## src/rtl/router_port_rx.sv

```systemverilog
// Serial router input port receiver: deserialises address and payload bits
// into bytes and buffers them with packet framing flags in a small FIFO.
module router_port_rx #(
    parameter int FIFO_DEPTH = 4
) (
    input  logic       clock,
    input  logic       reset_n,
    input  logic       din,
    input  logic       frame_n,
    input  logic       valid_n,
    output logic       out_valid,
    input  logic       out_ready,
    output logic [3:0] out_addr,
    output logic [7:0] out_data,
    output logic       out_sop,
    output logic       out_eop,
    output logic       err_frame,
    output logic       overflow,
    output logic       busy_n
);

    localparam int PTR_W = (FIFO_DEPTH > 1) ? $clog2(FIFO_DEPTH) : 1;
    localparam int CNT_W = PTR_W + 1;
    localparam logic [PTR_W-1:0] PTR_ONE = PTR_W'(1);
    localparam logic [CNT_W-1:0] CNT_ONE = CNT_W'(1);
    localparam logic [CNT_W-1:0] CNT_FULL = CNT_W'(FIFO_DEPTH);

    typedef enum logic [1:0] {IDLE, ADDR, PAD, DATA} state_t;

    state_t      state, state_next;
    logic [2:0]  bit_cnt, bit_cnt_next;
    logic [3:0]  addr_reg, addr_next;
    logic [7:0]  byte_reg, byte_next;
    logic        first, first_next;
    logic        take_bit;
    logic        push, push_eop, err_next;

    logic [13:0]      mem [FIFO_DEPTH];
    logic [PTR_W-1:0] wr_ptr, rd_ptr;
    logic [CNT_W-1:0] count;
    logic             full, pop, do_write;
    logic [13:0]      push_entry;

    always_comb begin
        state_next   = state;
        bit_cnt_next = bit_cnt;
        addr_next    = addr_reg;
        byte_next    = byte_reg;
        first_next   = first;
        take_bit     = 1'b0;
        push         = 1'b0;
        push_eop     = 1'b0;
        err_next     = 1'b0;

        case (state)
            IDLE: begin
                if (!frame_n) begin
                    addr_next    = {3'b000, din};
                    bit_cnt_next = 3'd1;
                    first_next   = 1'b1;
                    state_next   = ADDR;
                end
            end
            ADDR: begin
                if (frame_n) begin
                    err_next     = 1'b1;
                    bit_cnt_next = 3'd0;
                    state_next   = IDLE;
                end else begin
                    addr_next[bit_cnt[1:0]] = din;
                    if (bit_cnt == 3'd3) begin
                        bit_cnt_next = 3'd0;
                        state_next   = PAD;
                    end else begin
                        bit_cnt_next = bit_cnt + 3'd1;
                    end
                end
            end
            PAD: begin
                if (frame_n) begin
                    err_next     = 1'b1;
                    bit_cnt_next = 3'd0;
                    state_next   = IDLE;
                end else if (!valid_n) begin
                    take_bit = 1'b1;
                end
            end
            DATA: begin
                if (!valid_n) take_bit = 1'b1;
            end
            default: state_next = IDLE;
        endcase

        // A payload bit either completes a byte (push) or, if it is the last
        // bit of the frame on a partial byte, aborts the packet tail.
        if (take_bit) begin
            byte_next[bit_cnt] = din;
            state_next         = DATA;
            if (bit_cnt == 3'd7) begin
                push         = 1'b1;
                push_eop     = frame_n;
                first_next   = 1'b0;
                bit_cnt_next = 3'd0;
                if (frame_n) state_next = IDLE;
            end else if (frame_n) begin
                err_next     = 1'b1;
                bit_cnt_next = 3'd0;
                state_next   = IDLE;
            end else begin
                bit_cnt_next = bit_cnt + 3'd1;
            end
        end
    end

    always_ff @(posedge clock or negedge reset_n) begin
        if (!reset_n) begin
            state     <= IDLE;
            bit_cnt   <= 3'd0;
            addr_reg  <= 4'd0;
            byte_reg  <= 8'd0;
            first     <= 1'b0;
            err_frame <= 1'b0;
            busy_n    <= 1'b1;
        end else begin
            state     <= state_next;
            bit_cnt   <= bit_cnt_next;
            addr_reg  <= addr_next;
            byte_reg  <= byte_next;
            first     <= first_next;
            err_frame <= err_next;
            busy_n    <= (state_next == IDLE);
        end
    end

    // A push into a full FIFO still lands when the head is popped the same edge.
    assign full       = (count == CNT_FULL);
    assign pop        = out_valid & out_ready;
    assign do_write   = push & (~full | pop);
    assign push_entry = {addr_reg, byte_next, first, push_eop};

    always_ff @(posedge clock) begin
        if (do_write) mem[wr_ptr] <= push_entry;
    end

    always_ff @(posedge clock or negedge reset_n) begin
        if (!reset_n) begin
            wr_ptr   <= '0;
            rd_ptr   <= '0;
            count    <= '0;
            overflow <= 1'b0;
        end else begin
            if (do_write) wr_ptr <= wr_ptr + PTR_ONE;
            if (pop)      rd_ptr <= rd_ptr + PTR_ONE;
            case ({do_write, pop})
                2'b10:   count <= count + CNT_ONE;
                2'b01:   count <= count - CNT_ONE;
                default: count <= count;
            endcase
            if (push & full & ~pop) overflow <= 1'b1;
        end
    end

    assign out_valid = (count != '0);
    assign {out_addr, out_data, out_sop, out_eop} = out_valid ? mem[rd_ptr] : 14'd0;

endmodule

```

## config.mk

```make
export PLATFORM = asap7
export DESIGN_NAME = router_port_rx
export DESIGN_NICKNAME = d
export VERILOG_FILES = /design/src/rtl/router_port_rx.sv
export SDC_FILE = /design/constraint.sdc
export NUM_CORES = 1
export LEC_CHECK = 0
export BUFFER_PORTS_ARGS = -buffer_cell BUFx2_ASAP7_75t_R
export CORE_MARGIN = 1
export CORE_UTILIZATION = 38
export CORNER = TC
export DETAILED_ROUTE_END_ITERATION = 10
export SYNTH_ARGS = -nofsm -noshare
export SYNTH_HDL_FRONTEND = slang
export SYNTH_SLANG_ARGS = --single-unit
```

## constraint.sdc

```tcl
# times in ps, capacitances in fF
create_clock -name clock -period 329 [get_ports clock]
set_input_delay 49.35 -clock clock [delete_from_list [all_inputs] [get_ports clock]]
set_output_delay 49.35 -clock clock [all_outputs]
set_load 2 [all_outputs]
```

-- Word level (Yosys, flattened, before mapping)
Memory sizes are Yosys's and may differ from the RTL's.
Index checks and enable logic that the tools add are counted.
Widths: inputs -> output; s select.
- reduce and logical (&&, ||, !) cells: 11
- add/subtract/negate cells: 5
- muxes and demuxes: 45
- bitwise gates (word level): 7
- equality and inequality tests: 12
- order comparisons: 4
- operators by type and width (operator ; number):
    $mux 3 ; 7
    $mux 1 ; 19
    $mux 14 ; 1
    $mux 2 ; 6
    $pmux 3 s3 ; 1
    $bwmux 8 ; 1
    $mux 4 ; 2
    $mux 8 ; 1
    $pmux 4 s2 ; 1
    $add 3x1->3 const B ; 2
    $eq 2x2->1 const B ; 3
    $eq 3x3->1 const B ; 2
    $ne 3x3->1 const B ; 2
    $pmux 2 s3 ; 1
    $pmux 3 s2 ; 1
    $reduce_and 3->1 ; 2
    $add 2x1->2 const B ; 2
    $and 1x1->1 ; 4
    $bwmux 4 ; 1
    $eq 2x1->1 const B ; 2
    $logic_not 2->1 ; 2
    $lt 3x4->1 const B ; 1
    $ne 2x2->1 const B ; 2
    $reduce_bool 2->1 ; 2
    14 further kinds ; 16
- memories: 1
- word-level logic and storage cells: 96
- output and inout port bits: 18
- register bits after elaboration: 28
- memory bits (writable): 56
- memory list (memory ; words ; width ; read ports ; clocked after Yosys merged registers in ; wr ports ; line ; source):
    mem ; 4 ; 14 ; 1 ; 0 ; 1 ; 38 ; logic [13:0] mem [FIFO_DEPTH];

-- Longest topological paths before layout
Gate-level depths: netlist of run 1.
- depth in word-level cells: 7
- mapped depth: 8

-- Worst setup path before layout of run 1
Ideal clock, no wire load.
- kind: reg2out
- start point: register rd_ptr[1]
- end point: output out_data[0]
- required time: 279.6 ps
- arrival time: 214.7 ps
- cell stages (with the launch flop): 6
- setup slack: 64.9 ps
- path buffers: 2
- cell sequence: DFFASRHQNx1 BUFx2 BUFx2 NAND2x1 OA211x2 OA21x2
- word-level cells in the longest chain between the ends: 2
- ends and longest elaborated chain (item ; line ; source):
    from (decl) ; 39 ; logic [PTR_W-1:0] wr_ptr, rd_ptr;
    from (signal assigned) ; 153 ; if (pop) rd_ptr <= rd_ptr + PTR_ONE;
    $mem_v2 4x14 ; -- ;
    $mux 14 ; 164 ; assign {out_addr, out_data, out_sop, out_eop} = out_valid ? mem[rd_ptr] : 14'd0;
    to (decl) ; 14 ; output logic [7:0] out_data,
No other way between the ends.

-- Worst setup path after layout of run 1
Ends and elaborated chain as after synthesis.

==> flow_metrics.tcl, run 1 <==
set metrics [dict create \
    critPathMaxFanout 7 \
    dp.cells 605 \
    cts_buffers 9 \
    vias 4459 \
    holdCritPathClass "input pin to asynchronous set/reset pin" \
    rows 47 \
    die-area_um2 223 \
    avgSynthCellArea_um2 0.132 \
    h-tree-depth 3 \
    grt_pass1_wl_mm 2.04 \
    dpl_cell_area_um2 67.4 \
    synth-seq-area-share_pct 42.4 \
    period_share_pct 99.3 \
    dr.first_iter.drc_count 156 \
    clk_pin_slew_ps 24 \
    netlist_instances 482 \
    finalSetupTns_ps 0 \
    wl_m4_um 87 \
    rsz0062_at_grt "true" \
    synthTopCellsByCount "INVx1 (61), DFFHQNx1 (56), OA21x2 (53)" \
    stdcell_area_um2 70.6 \
    slew_headroom_pct 60.8 \
    leakage_nw 62.2 \
    skew_ps 3.48 \
    period_needed_ps 327 \
    layoutNonFillerInstCount 628 \
    utilization_pct 43.3 \
    nNetsFinal 537 \
    grtUsageTotal_pct 7.10 \
    arrival_ps 277 \
    diodes 0 \
    clockBufferDepth 2 \
    yosys_warnings 1 \
    synth_top_area_share_pct 25.7 \
    status "finished clean" \
    insertion_delay_ps 64 \
    area_growth_syn_to_layout_pct 11.3 \
    synth_seq_cells 84 \
    cts_tree "built" \
    dr.max_layer_used "M5" \
    grt_pass1_vias 3995 \
    fp.dieH_um 14.9 \
    numPortBuffers 23 \
    slew_violations 0 \
    overflow 0 \
    required_ps 280 \
    hpwl_um 843 \
    ir_drop_mv 3.46 \
    core_area_um2 163 \
    yosys.area.top_type "DFFHQNx1" \
    grt_max_degree 58 \
    pin_count 24 \
    endpoint_kind "output port" \
    drive_above_1_share_pct 32.6 \
    startpoint_type "flip-flop" \
    dr.pass1.iters 4 \
    gp_congestion 0.532 \
    dominantRegCellSynth "DFFHQNx1" \
    drt-total-wl_mm 1.31 \
    yosys-top-cells-area "DFFHQNx1 (26%), DFFASRHQNx1 (17%), OA21x2 (8.5%)" \
    netlist_area_um2 63.5 \
    wl_per_cell_um 2.08 \
    fmax_mhz 3060 \
    maxCapViolCount 0 \
    yosysUniqueCellTypes 36 \
    power_density_mw_per_mm2 14400 \
    critical_path_class "flip-flop to output port" \
    route.m3.wl_um 647 \
    wl_m2_um 551 \
    viasPerCell 7.10 \
    fp.dieW_um 14.9 \
    tightest_slew_ps 125 \
    synthArstFlopShare_pct 33.3 \
    drc 0 \
    ant_nets 0 \
    clockRootBuffer "BUFx4" \
    final_hold_viol_count 0 \
    preCtsSetupSlack_ps 48.3 \
    initial_utilization_pct 38.9 \
    yosysMostFrequentCell "INVx1" \
    setup_viol 0 \
    cts.sinks 84 \
    largest_register_ffs 56 \
    setup_ws_ps 2.39 \
]
timing repair:
item,CTS,global route
hold buffers,0,1
setup endpoints to repair,14,14
setup buffers,1,2
pin swaps,0,2
cloned,0,5
resized for setup,3,28
hold endpoints to repair,0,1
worst paths after layout:
check,startpoint,endpoint,slack (ps),cells after the start
worst max-delay path,rd_ptr[1],out_data[0],2,6
max in group asynchronous,reset_n,busy_n,248,2
worst min register to register,mem[3][12],mem[3][12],52,1
worst min-delay path,reset_n,count[1],15,2
worst max register to register,count[0],mem[2][10],51,7
min in group clock,valid_n,busy_n,31,3
cells in the final DEF (no fill, tap or decap), types with 2 or more instances in the layout:
cell type / count
INVx1: 60
DFFHQNx1: 56
OA21x2: 53
AO21x1: 46
NAND2x1: 37
OA211x2: 31
AOI21x1: 30
DFFASRHQNx1: 28
TIEHIx1: 28
AND3x1: 26
BUFx2: 19
BUFx3: 19
AND2x2: 12
BUFx6f: 11
BUFx4: 9
OR4x1: 8
NOR2x1: 8
OR3x1: 8
AND4x1: 6
AND5x1: 4
AOI211x1: 3
XNOR2x2: 3
AO21x2: 3
AO32x1: 2
XOR2x2: 2
OAI21x1: 2
OAI22x1: 2
AO221x1: 2
INVx3: 2
BUFx4f: 2
BUFx12f: 2
through the flow:
step / total power [mW] / hold WS (ps)
3_3_place_gp: 0.791 / 52.8
4_1_cts: 0.957 / 1.69
5_1_grt: 1.05 / 14.5
2_1_floorplan: 0.709 / 22.7
3_5_place_dp: 0.793 / 53.3
6_report: 1.01 / 15.4
power by group:
group / internal (mW) / total [mW] / switching (mW)
combinational: 0.255 / 0.504 / 0.248
sequential: 0.324 / 0.346 / 0.0217
clock: 0.0659 / 0.166 / 0.0997
total: 0.645 / 1.01 / 0.370
kinds of logic (layout without fill, tap and decap cells):
group,Yosys count,count (layout),synth area share (%)
AOI/OAI and AO/OA,178,178,30.2
buffers and inverters,101,126,9.71
other,1,28,0.0689
DFF,84,84,42.4
xor gates and xnor gates,5,5,1.26
and+or+nand+nor,113,113,16.3
final cells by class:
type / instances / area [um^2]
Sequential cell: 84 / 26.9
Clock inverter: 2 / 0.146
Multi-Input combinational cell: 296 / 30.3
Fill cell: 845 / 92.5
Tie cell: 28 / 1.22
Inverter: 61 / 2.68
Clock buffer: 12 / 1.22
Tap cell: 94 / 2.74
Timing Repair Buffer: 51 / 5.34
per-layer routing:
metal  global-route usage, %  vias to the layer above
M1                         -                     1722
M2                      16.6                     2525
M3                      14.3                      194
M4                      2.02                       18
M5                      1.55                        0
M6                         0                        0
M7                         0                        -
worst max-delay path: stages, from the launching register on:
cell	delay, ps
DFFASRHQNx1	69
BUFx6f	28
BUFx6f	24
NAND2x1	10
OA211x2	35
OA21x2	24
BUFx2	21
Note: power is estimated with default switching activity, not from simulation.
==> run 2: changes to the inputs <==
--- a/config.mk
+++ b/config.mk
@@ -10,6 +10,7 @@
 export CORE_UTILIZATION = 38
 export CORNER = TC
 export DETAILED_ROUTE_END_ITERATION = 10
+export MAX_ROUTING_LAYER = M5
 export SYNTH_ARGS = -nofsm -noshare
 export SYNTH_HDL_FRONTEND = slang
 export SYNTH_SLANG_ARGS = --single-unit
==> run 2 against run 1 <==
  * Design area fell by 1.5%
  * First-iteration DRC count fell by 15%
  * Clock power rose by 21%
  * Critical endpoint is now out_data[4]
  * Final cell count fell by 0.80%
  * Maximum frequency rose by 0.92%
  * Highest routed layer unchanged
  * Sequential power barely moved
  * Global-route usage rose by 2.0 points
==> flow_metrics.tcl, run 2 (synthesized netlist as in run 1, its figures left out) <==
set metrics [dict create \
    status "finished clean" \
    overflow 0 \
    grt_max_degree 58 \
    area_growth_syn_to_layout_pct 9.62 \
    cts_buffers 9 \
    required_ps 280 \
    endpoint_kind "output port" \
    cts.sinks 84 \
    layout_common_cells "INVx1 (60), DFFHQNx1 (56), OA21x2 (53), AO21x1 (46), NAND2x1 (37)" \
    cts_tree "built" \
    wl_per_cell_um 1.99 \
    pin_count 24 \
    startpoint_type "flip-flop" \
    grt_use_m3_pct 14.1 \
    drive_above_1_share_pct 31.9 \
    preCtsSetupSlack_ps 46.4 \
    drc 0 \
    viasPerCell 6.96 \
    setup_viol 0 \
    ant_nets 0 \
    core_area_um2 163 \
    critical_path_class "flip-flop to output port" \
    insertion_delay_ps 64 \
    stdcell_area_um2 69.6 \
    critPathMaxFanout 57 \
    power_density_mw_per_mm2 14200 \
    drt-total-wl_mm 1.24 \
    gr-usage-m4_pct 1.88 \
    rsz0062_at_grt "true" \
    finalSetupTns_ps 0 \
    grtUsagem2_pct 16.4 \
    clk_pin_slew_ps 25 \
    clockBufferDepth 2 \
    holdCritPathClass "input pin to asynchronous set/reset pin" \
    slew_violations 0 \
    dr.first_iter.drc_count 133 \
    largest_register_ffs 56 \
    tightest_slew_ps 122 \
    numPortBuffers 23 \
    final_hold_viol_count 0 \
    grtUsageTotal_pct 9.13 \
    ir_drop_mv 4.32 \
    maxCapViolCount 0 \
    final_common_cell "INVx1" \
    nNetsFinal 530 \
    skew_ps 4.22 \
    top_usage_layer "M2" \
    grt_pass1_vias 4031 \
    die-area_um2 223 \
    utilization_pct 42.7 \
    gp_congestion 0.569 \
    fmax_mhz 3090 \
    setup_ws_ps 5.35 \
    rows 47 \
    period_needed_ps 324 \
    dr.pass1.iters 3 \
    fp.dieH_um 14.9 \
    timing.rr.start "count[2]" \
    period_share_pct 98.4 \
    startpoint "rd_ptr[1]" \
    initial_utilization_pct 38.9 \
    fp.dieW_um 14.9 \
    clockRootBuffer "BUFx4" \
    slew_headroom_pct 61.7 \
    vias 4336 \
    hpwl_um 825 \
    leakage_nw 60.3 \
    h-tree-depth 3 \
    arrival_ps 274 \
    diodes 0 \
    dpl_cell_area_um2 67.4 \
    grt_pass1_wl_mm 2.01 \
]
run 2: cell count changes in the layout (fill, tap and decap cells not counted), sizes merged:
cell,before,now
BUF,63,58
run 2: through the flow:
| stage | cells | hold WS (ps) | total power, mW |
|---|---|---|---|
| floorplan | 509 | 22.7 | 0.709 |
| global placement | 605 | 52.9 | 0.792 |
| detailed placement | 605 | 53.2 | 0.792 |
| CTS | 622 | 1.67 | 0.991 |
| global route | 623 | 1.05 | 1.02 |
| finish | 623 | 0.641 | 0.986 |
run 2: metal layers:
layer  wire length (um)  share of wire, %  vias to the layer above
M1                    -                 -                     1710
M2                  537                43                     2453
M7                    0                 0                        -
M5                   23               1.9                        0
M6                    0                 0                        0
M3                  618                50                      152
M4                   62               5.0                       21
run 2: path summary, 6_finish.rpt:
path | to | slack, ps | cells past startpoint
setup / recovery | out_data[4] | 5 | 5
hold / removal | count[2] | 0.6 | 1
setup reg to reg | mem[0][10] | 41 | 7
hold reg to reg | mem[3][12] | 52 | 1
max in group asynchronous | busy_n | 269 | 1
min in group clock | busy_n | 31 | 3
run 2: cell type report:
| type | count | area, um^2 |
|---|---|---|
| Timing Repair Buffer | 44 | 3.81 |
| Clock inverter | 2 | 0.175 |
| Tap cell | 94 | 2.74 |
| Clock buffer | 14 | 1.69 |
| Inverter | 61 | 2.68 |
| Sequential cell | 84 | 26.9 |
| Tie cell | 28 | 1.22 |
| Fill cell | 806 | 93.5 |
| Multi-Input combinational cell | 296 | 30.3 |
run 2: report_power, final:
part / switching (mW) / internal (mW)
combinational: 0.232 / 0.208
clock: 0.104 / 0.0969
sequential: 0.0209 / 0.324
total: 0.357 / 0.629
run 2: worst max-delay path: stages, from the launching register on:
cell	delay, ps
DFFASRHQNx1	63
BUFx12	41
NAND2x1	24
OA211x2	29
OA21x2	20
BUFx2	20
run 2: repair_timing:
item | CTS | global route
endpoints found under the setup margin | 14 | 14
gates resized for setup | 3 | 2
pin swaps | 0 | 0
setup buffers | 1 | 1
hold buffers | 0 | 0
